**src/rtl/mem_wb_pipe.sv**
```systemverilog
// MEM->WB pipeline stage: valid/ready register with a one-entry skid buffer,
// load sub-word selection/extension, register-file write data and forwarding tap.
module mem_wb_pipe #(
  parameter int DATA_W = 32,
  parameter int REG_W  = 5
) (
  input  logic              clk,
  input  logic              reset,
  input  logic              flush,
  input  logic              mem_valid,
  output logic              mem_ready,
  input  logic [DATA_W-1:0] mem_ReadData,
  input  logic [DATA_W-1:0] mem_AluResult,
  input  logic [REG_W-1:0]  mem_Rd,
  input  logic              mem_RegWrite,
  input  logic              mem_MemToReg,
  input  logic [2:0]        mem_LoadType,
  input  logic [1:0]        mem_ByteOff,
  output logic              wb_valid,
  input  logic              wb_ready,
  output logic [REG_W-1:0]  wb_Rd,
  output logic              wb_RegWrite,
  output logic [DATA_W-1:0] wb_WriteData,
  output logic [REG_W-1:0]  fwd_Rd,
  output logic [DATA_W-1:0] fwd_Data,
  output logic              fwd_Valid
);

  typedef struct packed {
    logic [DATA_W-1:0] read_data;
    logic [DATA_W-1:0] alu;
    logic [REG_W-1:0]  rd;
    logic              reg_write;
    logic              mem_to_reg;
    logic [2:0]        load_type;
    logic [1:0]        byte_off;
  } slot_t;

  slot_t main_q, skid_q, incoming;
  logic  main_v, skid_v;
  logic  in_fire, out_fire;
  logic [DATA_W-1:0] ext_data;

  assign incoming = '{read_data:  mem_ReadData,
                      alu:        mem_AluResult,
                      rd:         mem_Rd,
                      reg_write:  mem_RegWrite,
                      mem_to_reg: mem_MemToReg,
                      load_type:  mem_LoadType,
                      byte_off:   mem_ByteOff};

  // Ready depends only on the registered skid flag, never on wb_ready.
  assign mem_ready = !skid_v;
  assign in_fire   = mem_valid & mem_ready & !flush;
  assign out_fire  = main_v & wb_ready;

  always_ff @(posedge clk or negedge reset) begin
    if (!reset) begin
      main_v <= 1'b0;
      skid_v <= 1'b0;
      main_q <= '0;
      skid_q <= '0;
    end else if (flush) begin
      main_v <= 1'b0;
      skid_v <= 1'b0;
    end else if (!main_v || out_fire) begin
      if (skid_v) begin
        main_q <= skid_q;
        if (in_fire) skid_q <= incoming;
        else         skid_v <= 1'b0;
      end else begin
        main_q <= incoming;
        main_v <= in_fire;
      end
    end else if (in_fire) begin
      skid_q <= incoming;
      skid_v <= 1'b1;
    end
  end

  generate
    if (DATA_W == 32) begin : g_ext
      logic [7:0]  byte_sel;
      logic [15:0] half_sel;
      always_comb begin
        byte_sel = main_q.read_data[7:0];
        case (main_q.byte_off)
          2'd1:    byte_sel = main_q.read_data[15:8];
          2'd2:    byte_sel = main_q.read_data[23:16];
          2'd3:    byte_sel = main_q.read_data[31:24];
          default: byte_sel = main_q.read_data[7:0];
        endcase
        // Misaligned halves are not trapped: off[0] is ignored.
        half_sel = main_q.byte_off[1] ? main_q.read_data[31:16] : main_q.read_data[15:0];
        case (main_q.load_type)
          3'b000:  ext_data = {{24{byte_sel[7]}}, byte_sel};
          3'b001:  ext_data = {{16{half_sel[15]}}, half_sel};
          3'b100:  ext_data = {24'd0, byte_sel};
          3'b101:  ext_data = {16'd0, half_sel};
          default: ext_data = main_q.read_data;
        endcase
      end
    end else begin : g_pass
      assign ext_data = main_q.read_data;
    end
  endgenerate

  assign wb_valid     = main_v;
  assign wb_Rd        = main_q.rd;
  assign wb_RegWrite  = main_v & main_q.reg_write & (main_q.rd != '0);
  assign wb_WriteData = main_q.mem_to_reg ? ext_data : main_q.alu;

  assign fwd_Rd    = wb_Rd;
  assign fwd_Data  = wb_WriteData;
  assign fwd_Valid = wb_RegWrite;

endmodule
```
**config.mk**
```make
export PLATFORM = asap7
export DESIGN_NAME = mem_wb_pipe
export DESIGN_NICKNAME = d
export VERILOG_FILES = /design/src/rtl/mem_wb_pipe.sv
export SDC_FILE = /design/constraint.sdc
export NUM_CORES = 1
export LEC_CHECK = 0
export ABC_CLOCK_PERIOD_IN_PS = 300
export BUFFER_PORTS_ARGS = -buffer_cell BUFx4_ASAP7_75t_R
export CAP_MARGIN = 15
export CELL_PAD_IN_SITES_DETAIL_PLACEMENT = 1
export CELL_PAD_IN_SITES_GLOBAL_PLACEMENT = 1
export CORE_UTILIZATION = 25
export CORNER = TC
export DETAILED_ROUTE_END_ITERATION = 6
export MAX_ROUTING_LAYER = M5
export PLACE_DENSITY_LB_ADDON = 0.1
export SKIP_CTS_REPAIR_TIMING = 1
export SLEW_MARGIN = 20
export SYNTH_ARGS = -nofsm -noshare
export SYNTH_HDL_FRONTEND = slang
export SYNTH_SLANG_ARGS = --single-unit
```
**constraint.sdc**
```tcl
# times in ps, capacitances in fF
create_clock -name clk -period 300 [get_ports clk]
set_input_delay 60 -clock clk [delete_from_list [all_inputs] [get_ports clk]]
set_output_delay 60 -clock clk [all_outputs]
set_load 5 [all_outputs]
```
== Yosys cells after proc, flatten, opt, wreduce, memory -nomap -nowiden ==
Index checks and enable logic that the tools add are counted.
Cells by class
  equal/unequal tests: 8
  bitwise logic cells: 6
  reduce and logical (&&, ||, !) cells: 11
  multiplexer cells: 16
Operators with widths (count)
  two-way mux 76 bit: 4
  case mux 32 bit (4 select lines): 1
  two-way mux 32 bit: 1
  case mux 8 bit (3 select lines): 1
  two-way mux 16 bit: 1
  two-way mux 1 bit: 8
  == test 3 bit (second input constant): 2
  AND reduction 2 bit: 3
  AND 1 bit: 5
  nonzero test 5 bit: 1
  == test 2 bit (second input constant): 2
  inequality test 2 bit (second input constant): 2
  == test 3 x 1 -> 1 bit (second input constant): 1
  zero test 1 bit: 3
  zero test 3 bit: 1
  nonzero test 3 bit: 1
  == test 2 x 1 -> 1 bit (second input constant): 1
  nonzero test 2 bit: 1
  logical OR 1 bit: 1
  inverter 1 bit: 1
Storage, ports and cells
  logic and storage cells: 57
  bits of input ports: 81
  register bits: 154
  output and inout port bits: 78

== Depth between registers and ports, before layout ==
  word-level depth: 7
  mapped depth: 7
  depth with buffers taken out: 4

== Least setup slack after synthesis ==
OpenSTA, ideal clock, no wires.
  kind: register -> output
  start: register main_q[1] (netlist bit)
  end: output port wb_WriteData[6]
  data arrival time: 275.1 ps
  path buffers: 3
  stages on the path, launching flop included: 7
  data required time: 240.0 ps
  path slack: -35.1 ps
  path through: DFFASRHQNx1 -> BUFx3 -> BUFx6f -> OA21x2 -> OA21x2 -> AOI221x1 -> BUFx2
Between the ends
  word-level cells in the longest chain between the ends: 4
  elaborated cells between the ends (all ways): 7
  those cells by class: eq/ne (3); mux (4)
RTL lines
  start: declaration: line 39  | slot_t main_q, skid_q, incoming;
  start signal: assignment: line 68  | main_q <= skid_q;
  start signal: assignment: line 72  | main_q <= incoming;
  == test 2 bit or == test 2 x 1 -> 1 bit (tied branches): line 87  | case (main_q.byte_off)
  case mux 8 bit (3 select lines): line 87
  case mux 32 bit (4 select lines) *: line 95  | case (main_q.load_type)
  two-way mux 32 bit *: line 111  | assign wb_WriteData = main_q.mem_to_reg ? ext_data : main_q.alu;
  end: declaration: line 23  | output logic [DATA_W-1:0] wb_WriteData,
Mark *: on every way between the ends. The rest lies on a longest branch, timed or not.

== Final worst setup path ==
  start: register main_q[1] (netlist bit)
  end: output port wb_WriteData[1]
The elaborated chain is that of the path after synthesis.

==> flow_summary.toml <==
[route]
drcViolationCount = 0
viasPerCell = 6.955
final_antenna_net_count = 0
first_iter_violations = 233
postRouteWirelength_um = 3733
wl_per_cell_um = 2.780
drtPass1Iterations = 4
vias = 9341

[yosys]
seq_area_frac_synth = 0.4656
synth.cell_area_um2 = 125.4
syn_inst = 864
syn_avg_cell_area_um2 = 0.1451
yosys.cell_types.count = 26
yosys_warnings = 1
ys_ff_latch = 154

[worst_hold_path]
holdPathEnd = "skid_q[33]"
holdPathStages = 2
holdCritStartpoint = "mem_AluResult[21]"
min_path_type = "in2reg"

[grt]
grt_use_m3 = 0.1451
m2_usage = 0.1760
grt_pass1_wl_um = 5365
grt_max_degree = 87
grt_pass1_vias = 8656
gr-total-overflow = 0
grt.total_usage = 0.09951
grtUsagem4 = 0.02673
grt-busiest-layer = "M2"

[sta]
tightest_slew_ps = 183.3
setup-violations-final = 66
timing_hold_violations_final = 0
min_period_ps = 396.0
finalSetupTns_ps = -5790
maxSlewHeadroom = 0.4273
finalCritPeriodShare = 1.320
max_freq_mhz = 2525
hold_ws_ps = 7.606
layout_setup_ws_ps = -96.01
finalMaxSlewViolations = 0
rsz0062_at_grt = "true"
skew_ps = 6.206

[clock_tree]
htree_levels = 4
cts_buffers = 17
cts_tree = "built"
cts_buffer_depth = 2
ctsRootBufferMaster = "BUFx8"
cts.reportedPaths.clkPinSlew_ps = 13
cts_sinks = 154
clk_latency_ps = 82

[status]
status = "finished, violations left"
violations = "negative setup slack"

[cells_and_area]
nNetsFinal = 1247
fillers = 2704
drive_gt1_frac = 0.3698
final_area_um2 = 164.0
areaGrowthSynthToFinish_pct = 30.79
utilization = 0.3313
antenna_cells = 0
final_cell_mix = "DFFASRHQNx1 (154), TIEHIx1 (154), OA211x2 (95), AOI21x1 (93), AO21x1 (92)"

[worst_setup_path]
worstSetupPathType = "reg2out"
critPathTopFamily = "compound AO/OA/AOI/OAI gates"
reg2reg_to = "main_q[28]"
worstPathCellList = "BUFx3, BUFx12f, NOR2x1, AO21x1, AO21x1, AO222x2, BUFx6f"
reg2regPathDepth = 4
critPathSlowestCell = "DFFASRHQNx1"
r2r_slack_ps = 15
crit_buf_inv = 3
end_kind = "primary output"
r2r-start = "skid_v"
critPathMaxFanout = 12
critPathArrivalTime_ps = 336
slowest_delay_ps = 59
cp_common_cell = "AO21x1"
required_ps = 240
cp-start-kind = "register"
worstSetupStartpoint = "main_q[1]"

[place]
portBuffers = 158
postPlaceCellArea_um2 = 152.3
gp_congestion = 0.5988
hpwl_um = 2740

[floorplan]
dieArea_um2 = 595.1
row_count = 82
io_pins = 159
start_util = 0.2533
die_h_um = 24.39
die_w_um = 24.39
design.core.area_um2 = 495.0

[pwr]
p_leak_nw = 122.9
vdd_ir_drop_max_uv = 4316
power_mw = 2.417
power_density_nw_per_um2 = 14740

[run]
cap_viol_max_count = 0
## sequential cells by signal (all words and copies together) (netlist names)
name      flops
skid_q       76
skid_v        1
wb_valid      1
main_q       71
fwd_Rd        5
## through the flow
stage               worst slack, ps  instances
floorplan                    -20.94       1017
global placement             -24.67       1297
detailed placement           -26.41       1297
CTS                          -115.3       1329
global route                 -104.0       1343
finish                       -96.01       1343
## where the power goes
group | switching [mW] | leakage [nW] | internal, mW
Sequential | 0.0953 | 28.0 | 0.696
Clock | 0.282 | 10.6 | 0.453
Combinational | 0.441 | 84.3 | 0.449
## worst max path at each step
stage	to	cells after the start	slack, ps
global placement	fwd_Data[23]	6	-25
floorplan	wb_WriteData[6]	6	-21
global route	wb_WriteData[1]	7	-104
finish	wb_WriteData[1]	7	-96
CTS	fwd_Data[26]	6	-115
detailed placement	fwd_Data[26]	6	-26
## kinds of logic (layout without fill, tap and decap cells)
logic type             after synthesis  after routing  share of synthesized area
buffers and inverters              164            324                    0.09141
other                                1            154                  0.0003489
DFF                                154            154                     0.4656
and+or+nand+nor                    203            203                     0.1425
AOI/OAI and AO/OA                  342            344                     0.3002
## cells in the mapped netlist
cell         count  area share
OA211x2         95       0.088
INVx1           48       0.017
AO222x2          6      0.0084
TIEHIx1          1     0.00035
AOI21x1         93       0.087
AND4x1           1     0.00081
AO221x1         18       0.021
OA21x2          36       0.029
NOR2x1          88       0.061
OR2x2            1     0.00070
BUFx3           22       0.015
BUFx2           87       0.051
INVx3            1     0.00058
AND3x1           1     0.00070
DFFASRHQNx1    154        0.47
INVx2            1     0.00047
NAND2x1         89       0.062
BUFx12f          2      0.0042
OR3x1            9      0.0063
AOI221x1         1      0.0016
AO21x1          92       0.064
AND5x1           1     0.00093
AO21x2           1     0.00081
NOR2x2           1      0.0012
BUFx6f           3      0.0035
AND2x2          12      0.0084
## routing by layer
| metal | vias up | share of wire | wire [um] |
|---|---|---|---|
| M4 | 118 | 0.062 | 233 |
| M6 | 0 | 0 | 0 |
| M7 | - | 0 | 0 |
| M2 | 5454 | 0.42 | 1584 |
| M3 | 369 | 0.47 | 1751 |
| M1 | 3400 | - | - |
| M5 | 0 | 0.043 | 162 |
## area by class of cell
class,count,area [um^2],area share
clock inverters,8,0.6853,0.004179
multi-input cells,547,55.89,0.3408
repair buffers,242,28.90,0.1762
inverters,50,2.274,0.01387
flip-flops and latches,154,58.38,0.3560
well taps,164,4.782,0.02916
clock buffers,24,6.342,0.03868
tie cells,154,6.736,0.04108
Power figures use the tool's default switching activity.
